File: config.mk
export PLATFORM = asap7
export DESIGN_NAME = conv_out_writer_flat
export DESIGN_NICKNAME = d
export VERILOG_FILES = /design/src/rtl/conv_out_writer_if.sv /design/src/rtl/conv_out_writer.sv /design/src/flat_wrapper.sv
export SDC_FILE = /design/constraint.sdc
export NUM_CORES = 2
export LEC_CHECK = 0
export BUFFER_PORTS_ARGS = -buffer_cell BUFx2_ASAP7_75t_R
export CORE_UTILIZATION = 43
export CORNER = WC
export CTS_BUF_LIST = BUFx16f_ASAP7_75t_R
export DETAILED_ROUTE_END_ITERATION = 10
export GPL_TIMING_DRIVEN = 0
export HOLD_SLACK_MARGIN = 6.0
export PLACE_DENSITY_LB_ADDON = 0.15
export RECOVER_POWER = 100
export SLEW_MARGIN = 25
export SYNTH_ARGS = -nofsm -noshare
export SYNTH_HDL_FRONTEND = slang
export SYNTH_SLANG_ARGS = --single-unit
File: constraint.sdc
# times in ps, capacitances in fF
create_clock -name clk -period 1330 [get_ports clk]
set_input_delay 133 -clock clk [delete_from_list [all_inputs] [get_ports clk]]
set_output_delay 133 -clock clk [all_outputs]
set_load 1 [all_outputs]
File: src/rtl/conv_out_writer_if.sv
// Stream-in / SRAM-write-out bundle for conv_out_writer.
// Master drives the two row streams and observes the SRAM write port.
// Slave is the writer itself.
interface conv_out_writer_if #(
   parameter int unsigned DATA_W = 25,
   parameter int unsigned ADDR_W = 16
) ();
   logic [DATA_W-1:0] in0;
   logic              in0_valid;
   logic [DATA_W-1:0] in1;
   logic              in1_valid;
   logic              mem_we;
   logic [ADDR_W-1:0] mem_addr;
   logic [31:0]       mem_wdata;

   modport master (
      output in0, in0_valid, in1, in1_valid,
      input  mem_we, mem_addr, mem_wdata
   );

   modport slave (
      input  in0, in0_valid, in1, in1_valid,
      output mem_we, mem_addr, mem_wdata
   );
endinterface

File: src/rtl/conv_out_writer.sv
// conv_out_writer: per pixel, bias-add, optional ReLU, rounding shift and int8 saturation on two
// row lanes. Packs 4 pixels per word per row. Words go through a small queue to a single
// SRAM write port.
module conv_out_writer #(
   parameter int unsigned DATA_W = 25,
   parameter int unsigned ADDR_W = 16,
   parameter int unsigned QDEPTH = 4
) (
   input  logic              clk,
   input  logic              rst_n,
   input  logic              cfg_start,
   input  logic [ADDR_W-1:0] cfg_base_addr,
   input  logic [7:0]        cfg_width,
   input  logic [7:0]        cfg_rows,
   input  logic [3:0]        cfg_shift,
   input  logic              cfg_relu_en,
   input  logic [15:0]       cfg_bias,
   conv_out_writer_if.slave  bus,
   output logic              busy,
   output logic              done,
   output logic              err
);

   localparam int unsigned SUM_W = 26;
   localparam int unsigned PW    = $clog2(QDEPTH);
   localparam int unsigned CW    = PW + 1;
   localparam logic signed [SUM_W:0] QMAX = 127;
   localparam logic signed [SUM_W:0] QMIN = -128;

   typedef enum logic [1:0] {StIdle, StRun, StDrain, StDone} state_e;

   state_e                  state_q;
   logic [7:0]              width_q, rows_q;
   logic [3:0]              shift_q;
   logic                    relu_q;
   logic [15:0]             bias_q;
   logic [6:0]              wpr_q;
   logic [7:0]              col_q, row_pair_q;
   logic [8:0]              rows_done_q;
   logic [ADDR_W-1:0]       row_base_q;

   logic                    run, take0, take1, lone1;
   logic signed [SUM_W-1:0] bias_ext, sum0, sum1;
   logic [1:0]              s1_valid_q, s2_valid_q;
   logic signed [SUM_W-1:0] s1_sum0_q, s1_sum1_q;
   logic [7:0]              s2_byte0_q, s2_byte1_q;

   logic                    px, last_col, cpl, lane1_ok;
   logic [31:0]             word0, word1, pack0_q, pack1_q;
   logic [ADDR_W-1:0]       col_addr, addr0, addr1;
   logic                    push0_q, push1_q;
   logic [31:0]             word0_q, word1_q;
   logic [ADDR_W-1:0]       addr0_q, addr1_q;

   logic [ADDR_W-1:0]       q_addr [QDEPTH];
   logic [31:0]             q_data [QDEPTH];
   logic [PW-1:0]           wr_ptr_q, rd_ptr_q;
   logic [CW-1:0]           count_q, space;
   logic                    pop, acc0, acc1, ovf;
   logic                    start, err_set, pipe_idle;

   // Round-half-up arithmetic shift followed by int8 saturation.
   function automatic logic [7:0] quant(input logic signed [SUM_W-1:0] sum,
                                        input logic [3:0] sh);
      logic signed [SUM_W:0] rnd;
      logic signed [SUM_W:0] v;
      rnd = '0;
      if (sh != 4'd0) rnd[sh - 4'd1] = 1'b1;
      v = ((SUM_W+1)'(sum) + rnd) >>> sh;
      if (v > QMAX) return 8'h7f;
      if (v < QMIN) return 8'h80;
      return v[7:0];
   endfunction

   // Input acceptance and bias/ReLU stage.
   always_comb begin
      run      = state_q == StRun;
      take0    = run && bus.in0_valid;
      take1    = take0 && bus.in1_valid;
      lone1    = run && bus.in1_valid && !bus.in0_valid;
      bias_ext = SUM_W'(signed'(bias_q));
      sum0     = SUM_W'(signed'(bus.in0)) + bias_ext;
      sum1     = SUM_W'(signed'(bus.in1)) + bias_ext;
      if (relu_q && sum0[SUM_W-1]) sum0 = '0;
      if (relu_q && sum1[SUM_W-1]) sum1 = '0;
   end

   // S1 and S2 pipeline registers.
   always_ff @(posedge clk or negedge rst_n) begin
      if (!rst_n) begin
         s1_valid_q <= '0;
         s1_sum0_q  <= '0;
         s1_sum1_q  <= '0;
         s2_valid_q <= '0;
         s2_byte0_q <= '0;
         s2_byte1_q <= '0;
      end else begin
         s1_valid_q <= {take1, take0};
         if (take0) s1_sum0_q <= sum0;
         if (take1) s1_sum1_q <= sum1;
         s2_valid_q <= s1_valid_q;
         if (s1_valid_q[0]) s2_byte0_q <= quant(s1_sum0_q, shift_q);
         if (s1_valid_q[1]) s2_byte1_q <= quant(s1_sum1_q, shift_q);
      end
   end

   // S3: place the byte into its lane word and decide whether the word is complete.
   always_comb begin
      px       = s2_valid_q[0];
      last_col = col_q == (width_q - 8'd1);
      cpl      = px && ((col_q[1:0] == 2'd3) || last_col);
      // The odd row of this pass must exist in the tile.
      lane1_ok = {row_pair_q, 1'b1} < {1'b0, rows_q};
      word0    = pack0_q | ({24'd0, s2_byte0_q} << {col_q[1:0], 3'b000});
      word1    = pack1_q | ({24'd0, s2_byte1_q} << {col_q[1:0], 3'b000});
      col_addr = ADDR_W'(col_q[7:2]);
      addr0    = row_base_q + col_addr;
      addr1    = row_base_q + ADDR_W'(wpr_q) + col_addr;
      start    = (state_q == StIdle) && cfg_start;
   end

   // Lane packers and the enqueue register stage.
   always_ff @(posedge clk or negedge rst_n) begin
      if (!rst_n) begin
         pack0_q <= '0;
         pack1_q <= '0;
         push0_q <= 1'b0;
         push1_q <= 1'b0;
         word0_q <= '0;
         word1_q <= '0;
         addr0_q <= '0;
         addr1_q <= '0;
      end else begin
         push0_q <= cpl;
         push1_q <= cpl && s2_valid_q[1] && lane1_ok;
         if (cpl) begin
            word0_q <= word0;
            word1_q <= word1;
            addr0_q <= addr0;
            addr1_q <= addr1;
         end
         if (px) pack0_q <= cpl ? '0 : word0;
         if (s2_valid_q[1]) pack1_q <= cpl ? '0 : word1;
         if (start) begin
            pack0_q <= '0;
            pack1_q <= '0;
         end
      end
   end

   // Queue admission: lane0 claims space first; pop frees one slot this cycle.
   always_comb begin
      pop   = count_q != '0;
      space = CW'(QDEPTH) - count_q + CW'(pop);
      acc0  = push0_q && (space != '0);
      acc1  = push1_q && (space > (acc0 ? CW'(1) : CW'(0)));
      ovf   = (push0_q && !acc0) || (push1_q && !acc1);
      err_set   = lone1 || ovf || (cpl && s2_valid_q[1] && !lane1_ok);
      pipe_idle = (s1_valid_q == 2'b00) && (s2_valid_q == 2'b00) && !push0_q && !push1_q;
   end

   // Write queue storage and pointers.
   always_ff @(posedge clk or negedge rst_n) begin
      if (!rst_n) begin
         for (int i = 0; i < QDEPTH; i++) begin
            q_addr[i] <= '0;
            q_data[i] <= '0;
         end
         wr_ptr_q <= '0;
         rd_ptr_q <= '0;
         count_q  <= '0;
      end else begin
         if (acc0) begin
            q_addr[wr_ptr_q] <= addr0_q;
            q_data[wr_ptr_q] <= word0_q;
         end
         if (acc1) begin
            q_addr[wr_ptr_q + PW'(acc0)] <= addr1_q;
            q_data[wr_ptr_q + PW'(acc0)] <= word1_q;
         end
         wr_ptr_q <= wr_ptr_q + PW'(acc0) + PW'(acc1);
         if (pop) rd_ptr_q <= rd_ptr_q + PW'(1);
         count_q <= count_q + CW'(acc0) + CW'(acc1) - CW'(pop);
      end
   end

   // Registered SRAM write port, draining one queue entry per cycle.
   always_ff @(posedge clk or negedge rst_n) begin
      if (!rst_n) begin
         bus.mem_we    <= 1'b0;
         bus.mem_addr  <= '0;
         bus.mem_wdata <= '0;
      end else begin
         bus.mem_we <= pop;
         if (pop) begin
            bus.mem_addr  <= q_addr[rd_ptr_q];
            bus.mem_wdata <= q_data[rd_ptr_q];
         end
      end
   end

   // Control FSM, tile counters, config latch and status outputs.
   always_ff @(posedge clk or negedge rst_n) begin
      if (!rst_n) begin
         state_q     <= StIdle;
         width_q     <= '0;
         rows_q      <= '0;
         shift_q     <= '0;
         relu_q      <= 1'b0;
         bias_q      <= '0;
         wpr_q       <= '0;
         col_q       <= '0;
         row_pair_q  <= '0;
         rows_done_q <= '0;
         row_base_q  <= '0;
         busy        <= 1'b0;
         done        <= 1'b0;
         err         <= 1'b0;
      end else begin
         if (err_set) err <= 1'b1;
         if (px) begin
            if (last_col) begin
               col_q       <= '0;
               row_pair_q  <= row_pair_q + 8'd1;
               rows_done_q <= rows_done_q + (s2_valid_q[1] ? 9'd2 : 9'd1);
               row_base_q  <= row_base_q + ADDR_W'({wpr_q, 1'b0});
            end else begin
               col_q <= col_q + 8'd1;
            end
         end
         unique case (state_q)
            StIdle: begin
               if (cfg_start) begin
                  width_q     <= cfg_width;
                  rows_q      <= cfg_rows;
                  shift_q     <= cfg_shift;
                  relu_q      <= cfg_relu_en;
                  bias_q      <= cfg_bias;
                  wpr_q       <= 7'(({1'b0, cfg_width} + 9'd3) >> 2);
                  row_base_q  <= cfg_base_addr;
                  col_q       <= '0;
                  row_pair_q  <= '0;
                  rows_done_q <= '0;
                  err         <= 1'b0;
                  busy        <= 1'b1;
                  state_q     <= StRun;
               end
            end
            StRun: begin
               if (rows_done_q >= {1'b0, rows_q}) state_q <= StDrain;
            end
            StDrain: begin
               if ((count_q == '0) && pipe_idle) begin
                  state_q <= StDone;
                  done    <= 1'b1;
               end
            end
            StDone: begin
               state_q <= StIdle;
               done    <= 1'b0;
               busy    <= 1'b0;
            end
            default: state_q <= StIdle;
         endcase
      end
   end

endmodule
File: src/flat_wrapper.sv
// flat-port wrapper written by rule: the top's interface ports become plain ports
module conv_out_writer_flat 
#(
   parameter int unsigned DATA_W = 25,
   parameter int unsigned ADDR_W = 16,
   parameter int unsigned QDEPTH = 4
)
  (clk, rst_n, cfg_start, cfg_base_addr, cfg_width, cfg_rows, cfg_shift, cfg_relu_en, cfg_bias, busy, done, err, bus_in0, bus_in0_valid, bus_in1, bus_in1_valid, bus_mem_we, bus_mem_addr, bus_mem_wdata);
  conv_out_writer_if #(.DATA_W(DATA_W), .ADDR_W(ADDR_W)) bus_i ();
  input  logic clk;
  input  logic rst_n;
  input  logic cfg_start;
  input  logic [ADDR_W-1:0] cfg_base_addr;
  input  logic [7:0] cfg_width;
  input  logic [7:0] cfg_rows;
  input  logic [3:0] cfg_shift;
  input  logic cfg_relu_en;
  input  logic [15:0] cfg_bias;
  output logic busy;
  output logic done;
  output logic err;
  input wire logic [$bits(bus_i.in0)-1:0] bus_in0;
  input wire logic [$bits(bus_i.in0_valid)-1:0] bus_in0_valid;
  input wire logic [$bits(bus_i.in1)-1:0] bus_in1;
  input wire logic [$bits(bus_i.in1_valid)-1:0] bus_in1_valid;
  output wire logic [$bits(bus_i.mem_we)-1:0] bus_mem_we;
  output wire logic [$bits(bus_i.mem_addr)-1:0] bus_mem_addr;
  output wire logic [$bits(bus_i.mem_wdata)-1:0] bus_mem_wdata;
  assign bus_i.in0 = bus_in0;
  assign bus_i.in0_valid = bus_in0_valid;
  assign bus_i.in1 = bus_in1;
  assign bus_i.in1_valid = bus_in1_valid;
  assign bus_mem_we = bus_i.mem_we;
  assign bus_mem_addr = bus_i.mem_addr;
  assign bus_mem_wdata = bus_i.mem_wdata;
  conv_out_writer #(.DATA_W(DATA_W), .ADDR_W(ADDR_W), .QDEPTH(QDEPTH)) u_core (.clk(clk), .rst_n(rst_n), .cfg_start(cfg_start), .cfg_base_addr(cfg_base_addr), .cfg_width(cfg_width), .cfg_rows(cfg_rows), .cfg_shift(cfg_shift), .cfg_relu_en(cfg_relu_en), .cfg_bias(cfg_bias), .bus(bus_i), .busy(busy), .done(done), .err(err));
endmodule
==> metrics.txt <==
status=complete, but fails checks; failing checks=slew limit; CTS tree=built; DR WL/cell=between 3 and 4 µm; MaxCap Viol Count=0; Routed Antenna Nets=0; GPL Wtd Cong=0.613; Final Non-Filler Cells=5019; chip height=38.1 µm; sequential area share after synthesis=0.386; Leak=6490 nW; PortBufs=around 160; RSZ-0062 raised after global routing=no; Total GRT Usage=0.123; Ports=160; DR pass1 iterations=4; ranking of synthesized cells by area=DFFASRHQNx1, OAI21x1, OA22x2, AO21x1, AND2x2; CP max FO=19; Worst Setup Path Type=register to register; M4 wire length=1140 µm; path depth of the worst reg2reg path=23; Max Transition Viols Final=351; largest net degree at the start of global routing=53; Setup Skew=13.3 ps; global-route wire length before repair=22200 µm; 1st-iter DRT viols=1026; core area=1300 µm²; Rows=between 100 and 150; vias post-DR=a little over 40000; number of cells produced by synthesis=3882; Peak Freq=771 MHz; worst skew pair latency=113 ps; VDD IR-drop max=1.34 mV; antenna cells=0; Hold Path End=u_core.row_base_q[1]; count of cell types in the netlist=47; vias in the first global route=36400; fin crit period=1297 ps; Worst-Margin Slew=between 300 and 400 ps; Initial Util=0.434; Yosys top cell by area=DFFASRHQNx1; GR Overflow Total=0; syn_area_per_cell=approximately 0.14 µm²; nets@finish=4796; share of cells above drive strength 1=0.355; WP data required=1405 ps; DP HPWL=11800 µm; Routed M2 length=5700 µm; crit start category=register; synthesis-to-layout area growth=11.0%; reg2reg setup slack=33 ps; hold depth=2; hold path start=cfg_base_addr[1]; PwrDens=3720 nW/µm²; Setup crit end kind=register; YS warnings=1; # DRC=0; final WL=about 15000 µm; Slew headroom=-0.184; Critical R2R Capture=u_core.s2_byte1_q[0]; die footprint=between 1000 and 1500 µm²; WL M3=7930 µm; Hold WC Path Type=primary input to register; commonest cells after routing, fill and taps aside=DFFASRHQNx1, TIEHIx1, BUFx2, AO21x1, OAI21x1; cell count after placement=4953; power consumption=0.00232 W; post-place instance area=roughly 610 µm²; Fin. Hold Viols=0; Synth async-reset ratio=1.00; CTS Root Cell=BUFx16f; mapped cell area=562 µm²; r2r startpoint=u_core.shift_q[0]; Die X=38.1 µm; Crit path arrival time=around 1400 ps; CTS buffer count=37; top-area cell type share of the netlist area=0.386; Seq cells post-synth=approximately 570; clock sink count=between 500 and 600; clk buf depth=3; final setup fails=0; dominant synthesized flop cell=DFFASRHQNx1; period utilization=0.975; drt via density=8.27; CTS H-tree lvls=2; post-route design area=624 µm²; Worst-path clk slew=22 ps
-- report_power, final --
| part | internal [W] | switching [W] |
|---|---|---|
| sequential | 0.000478 | 0.000144 |
| combinational | 0.000657 | 0.000727 |
| clock | 0.000162 | 0.000148 |
| total | 0.00130 | 0.00102 |
-- logic make-up after synthesis --
| group | Yosys count | share of synthesized area |
|---|---|---|
| other | 1 | 0.0000779 |
| XOR/XNOR | 173 | 0.0494 |
| AO/OA/AOI/OAI | 1469 | 0.318 |
| flip-flops | 572 | 0.386 |
| adder cells (fa/ha/maj) | 79 | 0.0220 |
| AND/OR/NAND/NOR | 1023 | 0.165 |
| buffers and inverters | 565 | 0.0601 |
-- stage by stage --
step / TNS [ps] / util / setup WS, ps / hold WS [ps]
3_3_place_gp: -391563 / 0.469 / -777 / 79.1
6_report: 0 / 0.482 / 32.8 / 50.0
4_1_cts: 0 / 0.485 / 1.25 / 14.1
5_1_grt: 0 / 0.482 / 2.12 / 43.9
3_5_place_dp: -1602 / 0.473 / -225 / 79.9
2_1_floorplan: 0 / - / 0.102 / 76.9
-- Yosys cell counts, types with 120 or more instances --
cell         instances
OA211x2            160
OA21x2             173
INVx1              268
DFFASRHQNx1        572
BUFx2              283
OA22x2             199
NAND2x1            169
OR3x1              174
AOI21x1            120
NOR2x1             153
OAI21x1            282
AO21x1             293
XNOR2x2            121
AND2x2             243
-- area by class of cell --
cell class / instances / area, µm²
buffer: 287 / 21.8
clock buffer: 39 / 12.5
clock inverter: 25 / 1.69
fill: 6952 / 672
inverter: 270 / 12.1
multi-input combinational: 2744 / 311
sequential: 572 / 217
tap: 333 / 9.71
tie: 572 / 25.0
timing repair buffer: 177 / 12.9
-- timing repair --
action	CTS	global route
gates resized for setup	16	3
gates cloned	1	0
pin swaps	5	3
setup buffers	9	0
hold buffers	0	0
endpoints found under the setup margin	14	7
hold endpoints to repair	0	0
-- per-layer routing --
layer  global-route usage  up-vias  share of wire
M4                 0.0199      265          0.075
M5                 0.0207        4          0.026
M6                      0        0        0.00033
M3                  0.269     2279           0.52
M7                      0        -              0
M1                      -    14800              -
M2                  0.286    24200           0.38
-- worst max-delay path, cell delays in order, from the launching register on --
cell and delay (ps):
DFFASRHQNx1 86, BUFx6f 47, CKINVDCx8 31, BUFx12f 43, BUFx4f 47, BUFx3 48, OR3x1 58, FAx1 59
FAx1 58, OR4x1 66, AO221x1 61, AO21x2 55, AO211x2 53, BUFx4f 44, AO21x1 41, AO21x1 36
AND2x2 36, AO222x2 69, OR3x1 46, OR4x1 64, AOI211x1 26, AND4x1 50, AO32x1 63, AO22x1 44
-- sequential cells by signal, indices dropped and copies added (netlist names), 9 cells and up --
| name | flops |
|---|---|
| u_core.s1_sum0_q | 26 |
| u_core.addr0_q | 16 |
| u_core.s1_sum1_q | 26 |
| u_core.pack0_q | 32 |
| u_core.bus.mem_wdata | 32 |
| u_core.q_data | 128 |
| u_core.q_addr | 64 |
| u_core.word1_q | 32 |
| u_core.pack1_q | 32 |
| u_core.bias_q | 16 |
| u_core.word0_q | 32 |
| u_core.rows_done_q | 9 |
| u_core.bus.mem_addr | 16 |
| u_core.row_base_q | 16 |
| u_core.addr1_q | 16 |
-- worst max-delay path by stage --
stage | startpoint | slack (ps) | cells after the start | to
global route | u_core.shift_q[0] | 2 | 23 | u_core.s2_byte1_q[6]
floorplan | u_core.shift_q[0] | 0.1 | 26 | u_core.s2_byte1_q[0]
finish | u_core.shift_q[0] | 33 | 23 | u_core.s2_byte1_q[0]
CTS | u_core.shift_q[0] | 1 | 24 | u_core.s2_byte1_q[1]
global placement | rst_n | -777 | 1 | u_core.bias_q[12]
detailed placement | u_core.shift_q[0] | -225 | 26 | u_core.s2_byte1_q[1]
No activity file was read; power rests on OpenSTA's default activity.
